==> config.mk <==
export PLATFORM = asap7
export DESIGN_NAME = seq_mult_arbiter_flat
export DESIGN_NICKNAME = d
export VERILOG_FILES = /design/src/rtl/seq_mult_pkg.sv /design/src/rtl/seq_mult_arbiter_if.sv /design/src/rtl/rr_pick.sv /design/src/rtl/seq_mult_arbiter.sv /design/src/flat_wrapper.sv
export SDC_FILE = /design/constraint.sdc
export NUM_CORES = 1
export LEC_CHECK = 0
export BUFFER_PORTS_ARGS = -buffer_cell BUFx2_ASAP7_75t_R
export CORE_MARGIN = 1
export CORE_UTILIZATION = 42
export CORNER = TC
export CTS_CLUSTER_SIZE = 8
export DETAILED_ROUTE_END_ITERATION = 8
export PLACE_DENSITY = 0.71
export SYNTH_ARGS = -nofsm -noshare
export SYNTH_HDL_FRONTEND = slang
export SYNTH_HIERARCHICAL = 1
export SYNTH_MINIMUM_KEEP_SIZE = 0
export SYNTH_SLANG_ARGS = --single-unit
==> constraint.sdc <==
# times in ps, capacitances in fF
create_clock -name clk -period 430 [get_ports clk]
set_input_delay 21.5 -clock clk [delete_from_list [all_inputs] [get_ports clk]]
set_output_delay 21.5 -clock clk [all_outputs]
set_load 10 [all_outputs]
==> src/rtl/seq_mult_pkg.sv <==
// -----------------------------------------------------------------------------
// seq_mult_pkg
// Shared definitions for the seq_mult_arbiter slice:
//   state_t   - sequencer FSM encoding (IDLE/ISSUE/WAIT/RESP, 2 bits)
//   clog2     - ceiling log2 for elaboration-time sizing
//   id_width  - width of a requester index, never less than 1 bit
// -----------------------------------------------------------------------------
package seq_mult_pkg;

    typedef enum logic [1:0] {
        ST_IDLE  = 2'd0,
        ST_ISSUE = 2'd1,
        ST_WAIT  = 2'd2,
        ST_RESP  = 2'd3
    } state_t;

    function automatic int clog2(input int n);
        int r;
        r = 0;
        while ((1 << r) < n) r++;
        return r;
    endfunction

    // A single requester still needs a 1-bit index field.
    function automatic int id_width(input int n);
        return (n <= 1) ? 1 : clog2(n);
    endfunction

endpackage

==> src/rtl/seq_mult_arbiter_if.sv <==
// -----------------------------------------------------------------------------
// seq_mult_arbiter_if
// Bundles the requester channels and the shared-multiplier channels.
//   req_valid/req_ready/req_a/req_b  - per-requester request (operands packed)
//   rsp_valid/rsp_ready/rsp_p/rsp_id - per-requester response, shared data bus
//   mul_in_valid/ready, mul_a/mul_b  - operand handshake to the multiplier
//   mul_out_valid/ready, mul_p       - product handshake from the multiplier
// Modports:
//   slave  - the arbiter itself
//   master - the environment (requesters + multiplier)
// -----------------------------------------------------------------------------
interface seq_mult_arbiter_if
    import seq_mult_pkg::*;
#(
    parameter int N_REQ = 4,
    parameter int A_W   = 8,
    parameter int B_W   = 8
);
    localparam int P_W  = A_W + B_W;
    localparam int ID_W = id_width(N_REQ);

    logic [N_REQ-1:0]       req_valid;
    logic [N_REQ-1:0]       req_ready;
    logic [N_REQ*A_W-1:0]   req_a;
    logic [N_REQ*B_W-1:0]   req_b;

    logic [N_REQ-1:0]       rsp_valid;
    logic [N_REQ-1:0]       rsp_ready;
    logic signed [P_W-1:0]  rsp_p;
    logic [ID_W-1:0]        rsp_id;

    logic                   mul_in_valid;
    logic                   mul_in_ready;
    logic signed [A_W-1:0]  mul_a;
    logic signed [B_W-1:0]  mul_b;
    logic                   mul_out_valid;
    logic                   mul_out_ready;
    logic signed [P_W-1:0]  mul_p;

    modport slave (
        input  req_valid, req_a, req_b, rsp_ready,
        input  mul_in_ready, mul_out_valid, mul_p,
        output req_ready, rsp_valid, rsp_p, rsp_id,
        output mul_in_valid, mul_a, mul_b, mul_out_ready
    );

    modport master (
        output req_valid, req_a, req_b, rsp_ready,
        output mul_in_ready, mul_out_valid, mul_p,
        input  req_ready, rsp_valid, rsp_p, rsp_id,
        input  mul_in_valid, mul_a, mul_b, mul_out_ready
    );

endinterface

==> src/rtl/rr_pick.sv <==
// -----------------------------------------------------------------------------
// rr_pick
// Combinational round-robin search: returns the first asserted request bit
// starting at ptr and wrapping modulo N_REQ.
//   req       in  N_REQ  request vector
//   ptr       in  ID_W   highest-priority index
//   any_valid out 1      at least one request bit set
//   winner    out ID_W   selected index (0 when any_valid is low)
// -----------------------------------------------------------------------------
module rr_pick #(
    parameter int N_REQ = 4,
    parameter int ID_W  = 2
) (
    input  logic [N_REQ-1:0] req,
    input  logic [ID_W-1:0]  ptr,
    output logic             any_valid,
    output logic [ID_W-1:0]  winner
);

    logic [ID_W-1:0] idx;

    // Walk from the farthest offset down to ptr itself so the closest
    // asserted request (in rotation order) is the last one written.
    always_comb begin
        any_valid = |req;
        winner    = '0;
        idx       = '0;
        for (int k = N_REQ - 1; k >= 0; k--) begin
            idx = ID_W'((int'(ptr) + k) % N_REQ);
            if (req[idx]) winner = idx;
        end
    end

endmodule

==> src/rtl/seq_mult_arbiter.sv <==
// -----------------------------------------------------------------------------
// seq_mult_arbiter
// Round-robin arbiter/sequencer sharing one signed sequential multiplier among
// N_REQ requesters, one operation in flight at a time.
//   clk    in   rising-edge clock
//   rst_n  in   asynchronous active-low reset
//   bus    if   seq_mult_arbiter_if.slave (request, response, multiplier)
//   busy   out  high whenever the sequencer is not IDLE
// Flow: IDLE (grant) -> ISSUE (mul_in handshake) -> WAIT (mul_out handshake)
//       -> RESP (requester response handshake) -> IDLE.
// Products are forwarded bit-exact from the multiplier.
// -----------------------------------------------------------------------------
module seq_mult_arbiter
    import seq_mult_pkg::*;
#(
    parameter int N_REQ = 4,
    parameter int A_W   = 8,
    parameter int B_W   = 8
) (
    input  logic              clk,
    input  logic              rst_n,
    seq_mult_arbiter_if.slave bus,
    output logic              busy
);

    localparam int P_W  = A_W + B_W;
    localparam int ID_W = id_width(N_REQ);

    state_t                state, state_nxt;
    logic [ID_W-1:0]       rr_ptr, owner, winner, ptr_nxt;
    logic                  any_valid;

    logic signed [A_W-1:0] a_arr [N_REQ];
    logic signed [B_W-1:0] b_arr [N_REQ];

    logic                  mul_in_valid_q;
    logic signed [A_W-1:0] mul_a_q;
    logic signed [B_W-1:0] mul_b_q;
    logic [N_REQ-1:0]      rsp_valid_q;
    logic signed [P_W-1:0] rsp_p_q;
    logic [ID_W-1:0]       rsp_id_q;

    for (genvar i = 0; i < N_REQ; i++) begin : g_unpack
        assign a_arr[i] = bus.req_a[i*A_W +: A_W];
        assign b_arr[i] = bus.req_b[i*B_W +: B_W];
    end

    rr_pick #(
        .N_REQ (N_REQ),
        .ID_W  (ID_W)
    ) u_pick (
        .req       (bus.req_valid),
        .ptr       (rr_ptr),
        .any_valid (any_valid),
        .winner    (winner)
    );

    // Pointer moves just past the winner; wraps to 0 (always 0 for N_REQ=1).
    assign ptr_nxt = (int'(winner) == N_REQ - 1) ? '0 : winner + 1'b1;

    always_ff @(posedge clk or negedge rst_n) begin
        if (!rst_n) state <= ST_IDLE;
        else        state <= state_nxt;
    end

    always_comb begin
        state_nxt         = state;
        bus.req_ready     = '0;
        bus.mul_out_ready = 1'b0;
        busy              = (state != ST_IDLE);
        case (state)
            ST_IDLE: begin
                // Grant is combinational; gated by rst_n so nothing is offered
                // while reset is held.
                if (any_valid && rst_n) begin
                    bus.req_ready = N_REQ'(1) << winner;
                    state_nxt     = ST_ISSUE;
                end
            end
            ST_ISSUE: begin
                if (bus.mul_in_ready) state_nxt = ST_WAIT;
            end
            ST_WAIT: begin
                bus.mul_out_ready = 1'b1;
                if (bus.mul_out_valid) state_nxt = ST_RESP;
            end
            ST_RESP: begin
                if (bus.rsp_ready[owner]) state_nxt = ST_IDLE;
            end
            default: state_nxt = ST_IDLE;
        endcase
    end

    always_ff @(posedge clk or negedge rst_n) begin
        if (!rst_n) begin
            rr_ptr         <= '0;
            owner          <= '0;
            mul_in_valid_q <= 1'b0;
            mul_a_q        <= '0;
            mul_b_q        <= '0;
            rsp_valid_q    <= '0;
            rsp_p_q        <= '0;
            rsp_id_q       <= '0;
        end else begin
            case (state)
                ST_IDLE: begin
                    if (any_valid) begin
                        owner          <= winner;
                        mul_a_q        <= a_arr[winner];
                        mul_b_q        <= b_arr[winner];
                        mul_in_valid_q <= 1'b1;
                        rr_ptr         <= ptr_nxt;
                    end
                end
                ST_ISSUE: begin
                    if (mul_in_valid_q && bus.mul_in_ready) mul_in_valid_q <= 1'b0;
                end
                ST_WAIT: begin
                    if (bus.mul_out_valid) begin
                        rsp_p_q     <= bus.mul_p;
                        rsp_id_q    <= owner;
                        rsp_valid_q <= N_REQ'(1) << owner;
                    end
                end
                ST_RESP: begin
                    if (bus.rsp_ready[owner]) rsp_valid_q <= '0;
                end
                default: ;
            endcase
        end
    end

    assign bus.mul_in_valid = mul_in_valid_q;
    assign bus.mul_a        = mul_a_q;
    assign bus.mul_b        = mul_b_q;
    assign bus.rsp_valid    = rsp_valid_q;
    assign bus.rsp_p        = rsp_p_q;
    assign bus.rsp_id       = rsp_id_q;

endmodule
==> src/flat_wrapper.sv <==
// flat-port wrapper written by rule: the top's interface ports become plain ports
module seq_mult_arbiter_flat import seq_mult_pkg::*;
#(
    parameter int N_REQ = 4,
    parameter int A_W   = 8,
    parameter int B_W   = 8
)
  (clk, rst_n, busy, bus_req_valid, bus_req_a, bus_req_b, bus_rsp_ready, bus_mul_in_ready, bus_mul_out_valid, bus_mul_p, bus_req_ready, bus_rsp_valid, bus_rsp_p, bus_rsp_id, bus_mul_in_valid, bus_mul_a, bus_mul_b, bus_mul_out_ready);
  seq_mult_arbiter_if #(.N_REQ(N_REQ), .A_W(A_W), .B_W(B_W)) bus_i ();
  input  logic clk;
  input  logic rst_n;
  output logic busy;
  input wire logic [$bits(bus_i.req_valid)-1:0] bus_req_valid;
  input wire logic [$bits(bus_i.req_a)-1:0] bus_req_a;
  input wire logic [$bits(bus_i.req_b)-1:0] bus_req_b;
  input wire logic [$bits(bus_i.rsp_ready)-1:0] bus_rsp_ready;
  input wire logic [$bits(bus_i.mul_in_ready)-1:0] bus_mul_in_ready;
  input wire logic [$bits(bus_i.mul_out_valid)-1:0] bus_mul_out_valid;
  input wire logic [$bits(bus_i.mul_p)-1:0] bus_mul_p;
  output wire logic [$bits(bus_i.req_ready)-1:0] bus_req_ready;
  output wire logic [$bits(bus_i.rsp_valid)-1:0] bus_rsp_valid;
  output wire logic [$bits(bus_i.rsp_p)-1:0] bus_rsp_p;
  output wire logic [$bits(bus_i.rsp_id)-1:0] bus_rsp_id;
  output wire logic [$bits(bus_i.mul_in_valid)-1:0] bus_mul_in_valid;
  output wire logic [$bits(bus_i.mul_a)-1:0] bus_mul_a;
  output wire logic [$bits(bus_i.mul_b)-1:0] bus_mul_b;
  output wire logic [$bits(bus_i.mul_out_ready)-1:0] bus_mul_out_ready;
  assign bus_i.req_valid = bus_req_valid;
  assign bus_i.req_a = bus_req_a;
  assign bus_i.req_b = bus_req_b;
  assign bus_i.rsp_ready = bus_rsp_ready;
  assign bus_i.mul_in_ready = bus_mul_in_ready;
  assign bus_i.mul_out_valid = bus_mul_out_valid;
  assign bus_i.mul_p = bus_mul_p;
  assign bus_req_ready = bus_i.req_ready;
  assign bus_rsp_valid = bus_i.rsp_valid;
  assign bus_rsp_p = bus_i.rsp_p;
  assign bus_rsp_id = bus_i.rsp_id;
  assign bus_mul_in_valid = bus_i.mul_in_valid;
  assign bus_mul_a = bus_i.mul_a;
  assign bus_mul_b = bus_i.mul_b;
  assign bus_mul_out_ready = bus_i.mul_out_ready;
  seq_mult_arbiter #(.N_REQ(N_REQ), .A_W(A_W), .B_W(B_W)) u_core (.clk(clk), .rst_n(rst_n), .bus(bus_i), .busy(busy));
endmodule
After elaboration in Yosys (flattened, before gate mapping). Cells that the tools add are included.

Add/sub/neg operators: 4. $lt $le $gt $ge: 6. Equal/unequal tests: 10. Shift operators: 2. Muxes and demuxes: 35. Bitwise logic cells: 1. Reduce and logical (&&, ||, !) cells: 12.

Operator list (number): binary-select mux 8 bit (select 2 bit) (2); two-way mux 8 bit (4); two-way mux 2 bit (9); two-way mux 4 bit (4); less-than comparator 2 x 3 -> 1 bit (second input constant) (5); binary-select mux 1 bit (select 2 bit) (5); two-way mux 1 bit (8); inequality test 2 x 1 -> 1 bit (second input constant) (4); one-hot mux 2 bit (4 select lines) (1); one-hot mux 4 bit (2 select lines) (1); left shift 1 x 2 -> 4 bit (first input constant) (2); AND reduction 3 bit (2); nonzero test 2 bit (3); adder 2 x 1 -> 2 bit (second input constant) (2); adder 2 bit (second input constant) (2); == test 2 x 1 -> 1 bit (second input constant) (2); == test 2 bit (second input constant) (2); inequality test 2 bit (second input constant) (2); AND reduction 2 bit (2); AND reduction 4 bit (1); OR reduction 4 bit (1); >= comparator 3 bit (second input constant) (1); NOT 2 -> 3 bit (1); logical AND 1 bit (2); other kinds (2) (2).

Flip-flop bits (word level): 45. Input bits: 92. Output and inout bits: 45.

Longest topological paths before layout. Gate-level depths: netlist of the first run.

Depth in word-level cells: 11. Depth in mapped cells: 10. Gate-level depth less buffers: 9.

Hierarchy. The synthesis of the first run kept the hierarchy.

Modules (own cells, without submodules): seq_mult_arbiter (instances 1, cells each 329, area an instance 40.634 um2, sequential area each 17.059 um2); rr_pick (instances 1, cells each 15, area an instance 1.327 um2, sequential area each 0.000 um2).

Worst setup path before layout of the first run. Ideal clock, no wire load.

Path kind: reg-to-reg. Start point: register u_core.rr_ptr[1]. End point: register u_core.mul_a_q[4], in the netlist u_core/bus.mul_a[4]. Arrival time: 304.5 ps. Path slack: 105.5 ps. Cell stages (with the launch flop): 11. Clock period less this slack: 324.5 ps. Cells stage by stage: DFFASRHQNx1 -> INVx1 -> AO21x1 -> AOI21x1 -> OA22x2 -> BUFx2 -> BUFx2 -> BUFx2 -> OA211x2 -> OAI21x1 -> OA21x2.

Cells in the longest elaborated chain, start to end: 11. Elaborated cells between the ends (all ways): 19. Those cells by class: add/sub (3); mux (15); bitwise (1).

RTL lines: start: declaration (line seq_mult_arbiter.sv:30) `logic [ID_W-1:0] rr_ptr, owner, winner, ptr_nxt;`; start signal: assignment (line seq_mult_arbiter.sv:112) `rr_ptr <= ptr_nxt;`; adder 2 bit (line rr_pick.sv:29) `idx = ID_W'((int'(ptr) + k) % N_REQ);`; binary-select mux 1 bit (select 2 bit) (line rr_pick.sv:30) `if (req[idx]) winner = idx;`; two-way mux 1 bit (implied by the code) (line rr_pick.sv:30); two-way mux 2 bit (3 in a row) (line rr_pick.sv:30); two-way mux 2 bit * (line rr_pick.sv:30); named net u_core.winner[1] (line seq_mult_arbiter.sv:30); NOT 2 -> 3 bit (implied by the code) * (line seq_mult_arbiter.sv:109) `mul_a_q <= a_arr[winner];`; binary-select mux 8 bit (select 2 bit) * (line seq_mult_arbiter.sv:109); two-way mux 8 bit (implied by the code) * (2 in a row) (line seq_mult_arbiter.sv:109); end signal: assignment (line seq_mult_arbiter.sv:109); end: declaration (line seq_mult_arbiter.sv:37) `logic signed [A_W-1:0] mul_a_q;`.

Mark *: on every way through the listed nets, which the timed path passes. The rest lies on a longest branch. The select of a mux whose other input is x is not followed. A chain may end at the register's enable or synchronous reset.

Worst setup path after layout of the first run.
Start point: register u_core.rr_ptr[1]. End point: output port bus_req_ready[0].

Cells in the longest elaborated chain, start to end: 10. Elaborated cells between the ends (all ways): 18. Those cells by class: add/sub (3); shift (1); mux (14).

RTL lines: adder 2 bit (line rr_pick.sv:29); binary-select mux 1 bit (select 2 bit) (line rr_pick.sv:30); two-way mux 1 bit (implied by the code) (line rr_pick.sv:30); two-way mux 2 bit (3 in a row) (line rr_pick.sv:30); two-way mux 2 bit * (line rr_pick.sv:30); named net u_core.winner[0] (line seq_mult_arbiter.sv:30); left shift 1 x 2 -> 4 bit * (line seq_mult_arbiter.sv:76) `bus.req_ready = N_REQ'(1) << winner;`; two-way mux 4 bit * (line seq_mult_arbiter.sv:75) `if (any_valid && rst_n) begin`; two-way mux 4 bit * (line seq_mult_arbiter.sv:71) `case (state)`; end: declaration (line flat_wrapper.sv:20) `output wire logic [$bits(bus_i.req_ready)-1:0] bus_req_ready;`.

Marks and branches as above.

==> results of run 1 <==
## area by class of cell
cell class | instances | area [um2] | share of cell area [%]
Clock inverter | 2 | 0.160 | 0.277
Sequential cell | 45 | 17.1 | 29.5
Tie cell | 45 | 1.97 | 3.40
Timing Repair Buffer | 178 | 13.1 | 22.7
Clock buffer | 6 | 0.539 | 0.932
Multi-Input combinational cell | 191 | 19.2 | 33.2
Inverter | 84 | 3.73 | 6.45
Tap cell | 72 | 2.10 | 3.63
## power by group through the flow
| stage | Combinational [mW] | Clock, mW | Sequential (mW) |
|---|---|---|---|
| 2_1_floorplan | 0.568 | 0 | 0.245 |
| 3_3_place_gp | 0.643 | 0 | 0.259 |
| 3_5_place_dp | 0.648 | 0 | 0.259 |
| 4_1_cts | 0.655 | 0.0651 | 0.255 |
| 5_1_grt | 0.678 | 0.0687 | 0.258 |
| 6_report | 0.652 | 0.0635 | 0.254 |
## Yosys cell counts
master	number
AND3x1_ASAP7_75t_R	4
BUFx2_ASAP7_75t_R	18
BUFx6f_ASAP7_75t_R	3
OR2x2_ASAP7_75t_R	1
OR4x1_ASAP7_75t_R	2
INVx3_ASAP7_75t_R	1
NOR2x1_ASAP7_75t_R	21
BUFx3_ASAP7_75t_R	2
OAI21x1_ASAP7_75t_R	19
AOI211x1_ASAP7_75t_R	1
OA211x2_ASAP7_75t_R	35
XNOR2x2_ASAP7_75t_R	2
OA22x2_ASAP7_75t_R	1
INVx1_ASAP7_75t_R	82
OR3x1_ASAP7_75t_R	5
AO211x2_ASAP7_75t_R	1
AND4x1_ASAP7_75t_R	4
INVx2_ASAP7_75t_R	1
AO21x1_ASAP7_75t_R	25
NAND2x1_ASAP7_75t_R	42
OA21x2_ASAP7_75t_R	22
TIEHIx1_ASAP7_75t_R	1
AND2x2_ASAP7_75t_R	3
AOI21x1_ASAP7_75t_R	3
DFFASRHQNx1_ASAP7_75t_R	45
## metrics by stage
step	hold slack (ps)	utilization, %
2_1_floorplan	0.337	-
3_3_place_gp	36.0	56.6
3_5_place_dp	35.9	56.6
4_1_cts	0.682	60.0
5_1_grt	0.832	60.0
6_report	3.44	60.0
## tightest hold or removal path, cell delays in order
cell and delay (ps):
BUFx2_ASAP7_75t_R 13, BUFx2_ASAP7_75t_R 17, NAND2x1_ASAP7_75t_R 9, AO21x1_ASAP7_75t_R 20
## cells by family (layout without fill, tap and decap cells)
family                 count (synthesis)  after routing  share of synthesized area [%]
buffers and inverters                107            270                           13.4
AO/OA/AOI/OAI                        107            107                           27.7
AND/OR/NAND/NOR                       82             82                           17.3
XOR/XNOR                               2              2                          0.764
other                                  1             45                          0.104
flip-flops                            45             45                           40.7
## layer usage
layer,GRT usage (%),up-vias
M7,0,-
M1,-,1456
M4,5.38,58
M5,2.75,0
M3,15.7,253
M6,0,0
M2,16.6,1826
## registers in the layout, indices dropped and copies added (netlist names)
register                 flops
u_core/bus.mul_in_valid      1
u_core/state                 2
u_core/bus.mul_b             8
u_core/bus.rsp_id            2
u_core/rr_ptr                2
u_core/owner                 2
u_core/bus.mul_a             8
u_core/bus.rsp_valid         4
u_core/bus.rsp_p            16
## repair_timing
action,CTS,global route
endpoints found under the setup margin,2,0
hold endpoints to repair,31,0
hold buffers,35,0
gates resized for setup,1,0
## path summary, 6_finish.rpt
check	endpoint	from	slack (ps)	cells after the start
max	bus_req_ready[0]	u_core/rr_ptr[1]	25	7
min	u_core/bus.mul_in_valid	bus_mul_in_ready	3	4
max reg2reg	u_core/bus.mul_a[0]	u_core/rr_ptr[1]	75	9
min reg2reg	u_core/bus.rsp_valid[1]	u_core/bus.rsp_valid[1]	67	2
max in group asynchronous	u_core/bus.mul_a[6]	rst_n	380	3
min in group asynchronous	u_core/owner[0]	rst_n	8	3
==> results, run 1 <==
- The post-synthesis cell type with the largest combined area is DFFASRHQNx1_ASAP7_75t_R.
- Of the synthesized area, sequential elements account for 40.7%.
- Routability-driven placement finished with a final weighted congestion of 0.533.
- The post-route M2 wirelength is 338 um.
- The width of the die is 12.0 um.
- The internal cell power is 0.471 mW.
- The slowest stage of the critical path belongs to the cell DFFASRHQNx1_ASAP7_75t_R.
- The delay of the slowest critical-path stage is 64 ps.
- Detailed routing inserted a total of 3593 vias.
- The total non-filler cell area in the finished layout is 57.9 um2.
- Fill cells in the final layout number 557.
- The critical path in this run is classified as reg2out.
- The worst setup slack after layout is 25.3 ps.
- The antenna violation net count after detailed routing is 0.
- The sort of element at the start of the critical path is a flip-flop.
- The shortest period the worst path allows is 405 ps.
- For this design the top-level I/O count stands at 137.
- After layout, the design draws a total of 0.970 mW.
- The routed length on M4 is 136 um.
- For the pin with the worst max-slew slack, the measured transition is 136 ps.
- Before antenna repair, the detailed router went through 3 iterations.
- During placement, the flow inserted port buffers numbering 136.
- TritonCTS built the clock tree.
- Measured against its own limit, the worst slew margin works out to 57.4%.
- The number of max-slew violations in the final report came to 0.
- The first global-routing pass estimated 1610 um of wire.
- The count of antenna diodes in the layout is 0.
- The number of clock buffers added by TritonCTS is 5.
- Of the total power, combinational logic draws 67.2%.
- In this run the static leakage power is 39.1 nW.
- The die covers 144 um2.
- The number of hold violations in the final report was 0.
- The number of maximum-capacitance violations is 0.
- The share of layout cells above drive strength 1 is 46.1%.
- After global routing the overflow that remains totals 0.
- The cell at the root of the clock tree is BUFx2_ASAP7_75t_R.
- The total setup violations reported at the end of the flow is 0.
- The achievable clock frequency is 2470 MHz.
- Once the floorplan was initialized, standard cells occupied 43.4% of the core.
- In this run the power spent charging and discharging nets is 0.499 mW.
- Setup repair after global routing left no endpoint under its margin.
- The count of routing violations after the opening detailed-route iteration is 87.
- The routed length per placed instance is 1.53 um.
- After detailed routing, the number of remaining DRC violations is 0.
- The placement-stage worst setup slack is 62.1 ps.
- The data required time of the critical path is 409 ps.
- The path class of the lowest-slack min-delay path is in2reg.
- The placement-stage cell area is 54.6 um2.
- The power share of the clock group is 6.5%.
- The clock arrives with 4.99 ps of skew.
- The final critical-path share of the clock period is 94.1%.
- By area the synthesized netlist is led by DFFASRHQNx1_ASAP7_75t_R 41%, OA211x2_ASAP7_75t_R 9.7%, NAND2x1_ASAP7_75t_R 8.8%.
- The maximum number of pins on one net before global-route repair is 37.
- The buffer count from post-CTS setup fixing is 0.
- Wire segments on M3 add up to 429 um in the final route.
- In this design, the largest share of critical-path delay is due to buffers and inverters.
- The deepest level of the CTS H-tree is 2.
- The total area inside the core boundary comes to 96.6 um2.
- The clock edge transition at the registers on the reported setup and hold paths is 43 ps.
- The number of placement rows is 36.
- In the layout the commonest cells are 176 x BUFx2_ASAP7_75t_R, 81 x INVx1_ASAP7_75t_R, 45 x DFFASRHQNx1_ASAP7_75t_R, 45 x TIEHIx1_ASAP7_75t_R, 42 x NAND2x1_ASAP7_75t_R.
- The top layer used by detailed routing is M5.
- The worst path buffer plus inverter count is 4.
- The total routing usage reported by global routing is 8.20%.
- The longest clock path from root to sink contains 2 buffers.
- The clock latency at the later pin of the worst-skew pair is 55 ps.
- At the worst endpoint, the arrival time is 383 ps.
- The vias per cell is 5.77.
- The post-synth design cell area is 42.0 um2.
- The final layout net count is 642.
- The power density relative to cell area is 16800 nW/um2.
- The area growth from synthesis to final layout is 38.0%.
- The share of total power dissipated in sequential elements is 26.2%.
- The count of distinct cell types in the synthesized netlist is 25.
- The final cell count without fillers is 623.
- The count of mapped cells out of synthesis is 344.
- In this run the worst path has a maximum fanout of 21.
- The clock net sink count is 45.
- Yosys printed 34 warnings.
- Counting tap cells, the placed design contains a total of 580 instances.
- The final wirelength is 955 um.
- A synthesized cell averages 0.122 um2.
- The die height is 12.0 um.
- The fraction of power spent switching nets is 51.5%.
- Summed over all nets, the half-perimeter wirelength after detailed placement is 728 um.
- The flow ran to the end, and the final reports show no timing, DRC or antenna violations.
- The most common cell after layout, fill and taps aside is BUFx2_ASAP7_75t_R.
- Walking the worst path, the cells encountered are INVx1 > INVx3 > OR3x1 > OA211x2 > INVx2 > AND4x1 > BUFx2.
- The share of synthesized area in the top cell type comes to 40.7%.
- STA classifies the critical path endpoint as an output pin.
- The synthesized flop and latch total is 45.
- The sum of negative setup slack is 0 ps.
- The via count of the first global-routing pass is 3656.
- The maximum resistive drop on vdd is 0.00623 V.
No activity file was read; power rests on OpenSTA's default activity.
==> run 2: changes to the inputs <==
--- a/config.mk
+++ b/config.mk
@@ -11,7 +11,9 @@
 export CORNER = TC
 export CTS_CLUSTER_SIZE = 8
 export DETAILED_ROUTE_END_ITERATION = 8
+export HOLD_SLACK_MARGIN = 12.0
 export PLACE_DENSITY = 0.71
+export RECOVER_POWER = 25
 export SYNTH_ARGS = -nofsm -noshare
 export SYNTH_HDL_FRONTEND = slang
 export SYNTH_HIERARCHICAL = 1
==> results, run 2 (synthesis results as in run 1) <==
- After detailed routing, the number of vias per cell comes to 5.66.
- The critical path is of the reg2out type.
- After detailed routing, the number of remaining DRC violations is 0.
- The analysis attributes to net switching a power of 0.517 mW.
- The total routing usage reported by global routing is 8.63%.
- The number of maximum-capacitance violations is 0.
- TritonCTS built the clock tree.
- The register with the most flip-flops in the layout has 16 of them.
- The maximum resistive drop on vdd is 0.00648 V.
- The clock latency at the later pin of the worst-skew pair is 55 ps.
- The data required time of the critical path is 409 ps.
- The die is 12.0 um wide.
- The worst pin sits at a relative slew slack of 57.2%.
- For this design, the sink count on the clock tree is 45.
- The most common cell after layout, fill and taps aside is BUFx2_ASAP7_75t_R.
- The cell at the root of the clock tree is BUFx2_ASAP7_75t_R.
- The M3 wire length is 469 um.
- The initial utilization of the core area, before any placement, comes to 43.4%.
- The number of antenna diodes in the final layout is 0.
- The leftover overflow at the end of global routing is 0.
- The sequential power share is 24.5%.
- The die height is 12.0 um.
- The total setup violations reported at the end of the flow is 0.
- The die covers 144 um2.
- The power density relative to cell area is 16500 nW/um2.
- The half-perimeter wire length after placement is 728 um.
- The final wirelength is 1010 um.
- The post-route netlist has 52.1% of its cells at a drive strength greater than 1.
- The antenna violation net count after detailed routing is 0.
- The detailed router put a total of 358 um of wire on M2.
- The share of total power in combinational logic is 69.4%.
- The flow ran to the end, and the final reports show no timing, DRC or antenna violations.
- In this run the standard cell core region covers 96.6 um2.
- The number of placement rows is 36.
- The top-level port count is 137.
- The first detailed-routing pass took 4 iterations.
- The routed layout has 3915 vias.
- The actual slew at the worst max-slew pin is 137 ps.
- Wire segments on M4 add up to 133 um in the final route.
- The internal cell power is 0.520 mW.
- Once the clock tree was built, the setup fixing pass inserted 0 buffers.
- The number of CTS-inserted buffers is 5.
- Port buffering added 136 buffers.
- The kind of capture point of the worst setup path is an output pin.
- The maximum number of pins on one net before global-route repair is 37.
- The utilization after layout is 65.2%.
- The tightest min-delay check is of the in2reg type.
- The area growth from synthesis to layout is 50.0%.
- The number of max-slew violations in the final report was 0.
- The power share of the clock group is 6.1%.
- STA puts the critical path data arrival time at 386 ps.
- The final worst clock skew is 5.04 ps.
- The first global-routing pass estimated 1700 um of wire.
- The placer's final routability congestion estimate is 0.533.
- After clock tree synthesis, the clock-pin slew on the worst setup and hold paths is 43 ps.
- The number of hold violations in the final report is 0.
- The worst path in the final design needs a cycle of 407 ps, including I/O delays and setup.
- In this run switching power makes up 49.8% of total power.
- The net count of the finished layout is 711.
- The via count of the first global-routing pass was 3973.
- The achievable clock frequency is 2450 MHz.
- The leakage component of the power is 44.6 nW.
- Dividing the detail-routed wire length by the instance count gives 1.47 um.
- Along the worst path, the maximum fanout reaches 21.
- The count of routing violations after the opening detailed-route iteration is 93.
- The final critical-path share of the clock period is 94.7%.
- The sort of element at the start of the critical path is a flip-flop.
- The deepest level of the CTS H-tree is 2.
- Adding up every negative setup slack in the final design gives 0 ps.
- Setup repair after global routing left no endpoint under its margin.
- The largest buffer count on any clock path is 2.
- Leaving out fill and tap cells, the most frequent cells in the layout are 246 x BUFx2_ASAP7_75t_R, 81 x INVx1_ASAP7_75t_R, 45 x DFFASRHQNx1_ASAP7_75t_R, 45 x TIEHIx1_ASAP7_75t_R, 42 x NAND2x1_ASAP7_75t_R.
## run 2: changes by cell type in the layout (fill, tap and decap cells not counted), sizes merged
| cell | previous run | this run |
|---|---|---|
| BUF | 184 | 253 |
## run 2: timing repair
| action | CTS | global route |
|---|---|---|
| hold buffers | 96 | 8 |
| gates resized for setup | 1 | 0 |
| hold endpoints to repair | 48 | 4 |
| endpoints found under the setup margin | 2 | 0 |
## run 2: stage by stage
stage / cell area (um2) / total power [mW] / setup slack, ps / instances / hold WS [ps]
floorplan: 43.9 / 0.813 / 106 / 388 / 0.337
CTS: 62.4 / 1.03 / 24.9 / 684 / 12.0
finish: 62.9 / 1.04 / 22.6 / 692 / 13.2
global placement: 54.6 / 0.902 / 67.2 / 580 / 36.0
detailed placement: 54.6 / 0.907 / 62.1 / 580 / 35.9
global route: 62.9 / 1.07 / 8.66 / 692 / 12.4
## run 2: cell type report
| class | instances | area [um2] |
|---|---|---|
| fill | 539 | 33.7 |
| tie | 45 | 1.97 |
| inverter | 84 | 3.73 |
| clock inverter | 2 | 0.160 |
| tap | 72 | 2.10 |
| timing repair buffer | 247 | 18.2 |
| clock buffer | 6 | 0.539 |
| multi-input combinational | 191 | 19.2 |
| sequential | 45 | 17.1 |
## run 2: path summary, 6_finish.rpt
kind	startpoint	end	slack [ps]	cells past startpoint
max in group asynchronous	rst_n	u_core/bus.mul_a[6]	348	4
worst min-delay path	bus_req_a[27]	u_core/bus.mul_a[3]	13	5
worst min register to register	u_core/bus.rsp_valid[1]	u_core/bus.rsp_valid[1]	67	2
worst max register to register	u_core/rr_ptr[1]	u_core/bus.mul_a[0]	37	11
worst max-delay path	u_core/rr_ptr[1]	bus_req_ready[0]	23	7
min in group asynchronous	rst_n	u_core/owner[0]	25	4
## run 2: critical path, stage by stage, from the launching register on
cell	delay (ps)
DFFASRHQNx1_ASAP7_75t_R	63
INVx1_ASAP7_75t_R	32
INVx3_ASAP7_75t_R	13
OR3x1_ASAP7_75t_R	29
OA211x2_ASAP7_75t_R	61
INVx2_ASAP7_75t_R	45
AND4x1_ASAP7_75t_R	43
BUFx2_ASAP7_75t_R	40
## run 2: metal layers
layer / GRT usage (%) / up-vias / share of wire, %
M5: 2.97 / 0 / 5.2
M3: 17.0 / 259 / 46
M7: 0 / - / 0
M4: 5.08 / 56 / 13
M1: - / 1594 / -
M2: 17.4 / 2006 / 35
M6: 0 / 0 / 0
## run 2: power groups by stage
stage	Clock [mW]	Combinational (mW)	Sequential [mW]
global placement	0	0.643	0.259
global route	0.0687	0.746	0.258
floorplan	0	0.568	0.245
detailed placement	0	0.648	0.259
finish	0.0636	0.719	0.254
CTS	0.0651	0.713	0.255
==> run 3: changes to the inputs <==
--- a/config.mk
+++ b/config.mk
@@ -5,6 +5,7 @@
 export SDC_FILE = /design/constraint.sdc
 export NUM_CORES = 1
 export LEC_CHECK = 0
+export ABC_AREA = 1
 export BUFFER_PORTS_ARGS = -buffer_cell BUFx2_ASAP7_75t_R
 export CORE_MARGIN = 1
 export CORE_UTILIZATION = 42
@@ -12,7 +13,7 @@
 export CTS_CLUSTER_SIZE = 8
 export DETAILED_ROUTE_END_ITERATION = 8
 export HOLD_SLACK_MARGIN = 12.0
-export PLACE_DENSITY = 0.71
+export PLACE_DENSITY = 0.7
 export RECOVER_POWER = 25
 export SYNTH_ARGS = -nofsm -noshare
 export SYNTH_HDL_FRONTEND = slang
==> results, run 3 <==
- The flow ran to the end, and the final reports show no timing, DRC or antenna violations.
- The critical path goes through INVx2 > BUFx6f > XOR2x1 > OAI21x1 > INVx1 > NOR2x1 > AOI21x1 > BUFx6f > AND2x2 > AND3x1 > BUFx3.
- The via count of the first global-routing pass was 4113.
- The maximum resistive drop on vdd is 0.00661 V.
- Clock tree synthesis selected as its root buffer the cell BUFx2_ASAP7_75t_R.
- The vias per cell is 5.93.
- By area the synthesized netlist is led by DFFASRHQNx1_ASAP7_75t_R 37%, AOI221x1_ASAP7_75t_R 6.7%, NOR2x1_ASAP7_75t_R 5.9%.
- The critical path contains buffers and inverters numbering 5 combined.
- In this run, the number of DRC markers left after iteration 0 of detailed routing was 70.
- Counting instances in the post-synthesis netlist gives the leading cell types as 57 x INVx1_ASAP7_75t_R, 45 x DFFASRHQNx1_ASAP7_75t_R, 31 x NOR2x1_ASAP7_75t_R, 22 x AO21x1_ASAP7_75t_R, 21 x AND3x1_ASAP7_75t_R.
- The final layout net count is 744.
- The area growth from synthesis to final layout is 52.7%.
- The data required time of the critical path is 409 ps.
- The half-perimeter wire length after placement is 817 um.
- The sequential cell area fraction in the yosys report is 37.4%.
- During synthesis, Yosys emitted a total of 34 warnings.
- The worst path needs 414 ps of the cycle, external delays included.
- Setup repair after global routing left no endpoint under its margin.
- Measured against its own limit, the worst slew margin works out to 38.9%.
- The path type of the worst setup path is reg2out.
- The delay of the slowest critical-path stage is 67 ps.
- For this run, design rule violations remaining after detail routing come to 0.
- Buffers inserted during clock tree synthesis total 5.
- Of all nets on the critical path, the largest fanout is 8.
- The post-synthesis cell type with the largest combined area is DFFASRHQNx1_ASAP7_75t_R.
- The clock net sink count is 45.
- The area share of the largest cell type after synthesis is 37.4%.
- The flip-flop count of the largest register, all copies and words added is 16.
- The final worst clock skew is 5.94 ps.
- The core area is 106 um2.
- The most frequent cell on the critical path is BUFx6f_ASAP7_75t_R.
- The count of buffers from port buffering is 136.
- Dividing the detail-routed wire length by the instance count gives 1.62 um.
- The placer's final routability congestion estimate is 0.552.
- In this run the static leakage power is 48.4 nW.
- The worst setup path is captured at an output pin.
- The post-synth design cell area is 45.6 um2.
- The TritonCTS clock tree is built.
- The total setup violations reported at the end of the flow is 0.
- The mean area per synthesized cell is 0.141 um2.
- The hold path startpoint is bus_req_a[18].
- The data arrival time of the critical path is 392 ps.
- At the end of the flow the core is filled with cells to 65.5%.
- The count of distinct cell types in the synthesized netlist is 33.
- The most common cell after layout, fill and taps aside is BUFx2_ASAP7_75t_R.
- After floorplanning, the core was divided into 38 placement rows.
- The width of the die is 12.4 um.
- Among all flip-flop cells after synthesis, the most frequent one is DFFASRHQNx1_ASAP7_75t_R.
- The worst setup path is launched from a flip-flop.
- The power density relative to cell area is 19800 nW/um2.
- The count of antenna diodes in the layout is 0.
- After clock tree synthesis, the clock-pin slew on the worst setup and hold paths is 41 ps.
- The total iterations of the first detailed-routing run is 2.
- The total overflow left after global routing is 0.
- Leaving out fill and tap cells, the most frequent cells in the layout are 287 x BUFx2_ASAP7_75t_R, 54 x INVx1_ASAP7_75t_R, 45 x DFFASRHQNx1_ASAP7_75t_R, 45 x TIEHIx1_ASAP7_75t_R, 31 x NOR2x1_ASAP7_75t_R.
- The count of mapped cells out of synthesis is 324.
- The die footprint is 154 um2.
- Cells with a size suffix above 1 make up 51.1% of the layout.
- The family of cells with the greatest summed delay on the critical path is buffers and inverters.
- The dominant cell by count in the synthesized netlist is INVx1_ASAP7_75t_R.
- The number of max-slew violations in the final report is 0.
- The number of hold violations in the final report came to 0.
- The top-level port count is 137.
- The detailed-route via count is 4321.
- The worst setup path startpoint is u_core/rr_ptr[0].
- The total routing usage reported by global routing is 9.19%.
- The launching point of the worst reg2reg path is u_core/rr_ptr[0].
- The worst path uses 96.2% of the clock period.
- The count of nets left with antenna violations once routing finished came out at 0.
- The slowest cell on the critical path is DFFASRHQNx1_ASAP7_75t_R.
- For this configuration, the core starts out at a cell density of 42.9%.
- The worst hold path belongs to the class in2reg.
- Synthesis inferred 45 register bits.
- At the pin with the least slew margin, the transition time is 195 ps.
- The fraction of registers with async set or reset after synthesis is 100%.
- The sum of negative setup slack is 0 ps.
- The H-tree was split into 2 levels.
- The first global-routing pass estimated 1860 um of wire.
- The number of maximum-capacitance violations is 0.
- Entering global routing, the biggest net connects 46 pins.
- Based on the critical path, the design can be clocked at up to 2420 MHz.
- The clock latency at the later pin of the worst-skew pair is 57 ps.
- The largest buffer count on any clock path is 2.
- The die height is 12.4 um.
- The final wirelength is 1180 um.
==> run 3: cell types whose count changed in the layout (fill, tap and decap cells not counted), moves of 6 or more <==
| cell | delta |
|---|---|
| BUFx3_ASAP7_75t_R | +6 |
| AND2x2_ASAP7_75t_R | +6 |
| AOI221x1_ASAP7_75t_R | +15 |
| BUFx2_ASAP7_75t_R | +41 |
| NAND2x1_ASAP7_75t_R | -29 |
| INVx2_ASAP7_75t_R | +6 |
| NOR2x1_ASAP7_75t_R | +10 |
| AOI21x1_ASAP7_75t_R | +17 |
| OA211x2_ASAP7_75t_R | -35 |
| INVx1_ASAP7_75t_R | -27 |
| OA21x2_ASAP7_75t_R | -19 |
| AOI22x1_ASAP7_75t_R | +15 |
| AND3x1_ASAP7_75t_R | +17 |
==> run 3: power by group <==
| group | total, mW | switching [mW] | internal (mW) |
|---|---|---|---|
| logic | 1.03 | 0.640 | 0.388 |
| registers | 0.278 | 0.0637 | 0.214 |
| clock network | 0.0732 | 0.0397 | 0.0335 |
==> run 3: tightest hold or removal path, cell delays in order <==
cell and delay (ps):
BUFx2_ASAP7_75t_R 15, BUFx2_ASAP7_75t_R 18, AOI221x1_ASAP7_75t_R 12, AOI22x1_ASAP7_75t_R 8, BUFx2_ASAP7_75t_R 18
==> run 3: stage by stage <==
stage	cell area [um2]	setup WS (ps)	cells	hold slack, ps	power [mW]
after global routing	69.6	1.75	729	12.1	1.43
after global placement	57.0	28.2	565	46.2	1.13
final	69.6	16.1	729	15.0	1.38
after detailed placement	57.0	19.7	565	46.3	1.14
after CTS	67.1	2.93	696	-3.63	1.35
after floorplan	47.5	48.5	368	0.337	1.07
==> run 3: cell families after synthesis <==
| kind of cell | share of synthesized area [%] |
|---|---|
| simple gates | 20.5 |
| other cells | 0.0959 |
| xor+xnor | 1.12 |
| flops | 37.4 |
| buf+inv | 13.3 |
| compound gates | 27.5 |
==> run 3: final timing paths <==
kind	slack, ps	depth (start not counted)	endpoint
max	16	11	bus_req_ready[3]
min	15	5	u_core/bus.mul_a[2]
max reg2reg	19	15	u_core/bus.mul_b[1]
min reg2reg	54	1	u_core/bus.rsp_valid[0]
max in group asynchronous	357	3	u_core/rr_ptr[1]
min in group asynchronous	36	3	u_core/owner[1]
==> run 3: area by class of cell <==
cell class	instances	area (um2)
fillers	531	36.7
multi-input cells	195	22.4
repair buffers	297	22.1
flip-flops and latches	45	17.1
inverters	63	3.02
well taps	76	2.22
tie cells	45	1.97
clock buffers	8	0.846
==> run 3: metal layers <==
| metal | up-vias | global-route usage, % | wire [um] |
|---|---|---|---|
| M1 | 1682 | - | - |
| M2 | 2280 | 19.0 | 382 |
| M3 | 301 | 18.9 | 573 |
| M4 | 56 | 4.71 | 171 |
| M5 | 2 | 2.45 | 52 |
| M6 | 0 | 0 | 0 |
| M7 | - | 0 | 0 |
==> run 3: timing repair <==
item                                    in CTS  in global routing
resized for setup                            8                  4
endpoints found under the setup margin       4                 18
setup buffers                                6                  3
hold buffers                               117                 30
endpoints found under the hold margin       82                 16
pin swaps                                    2                  2
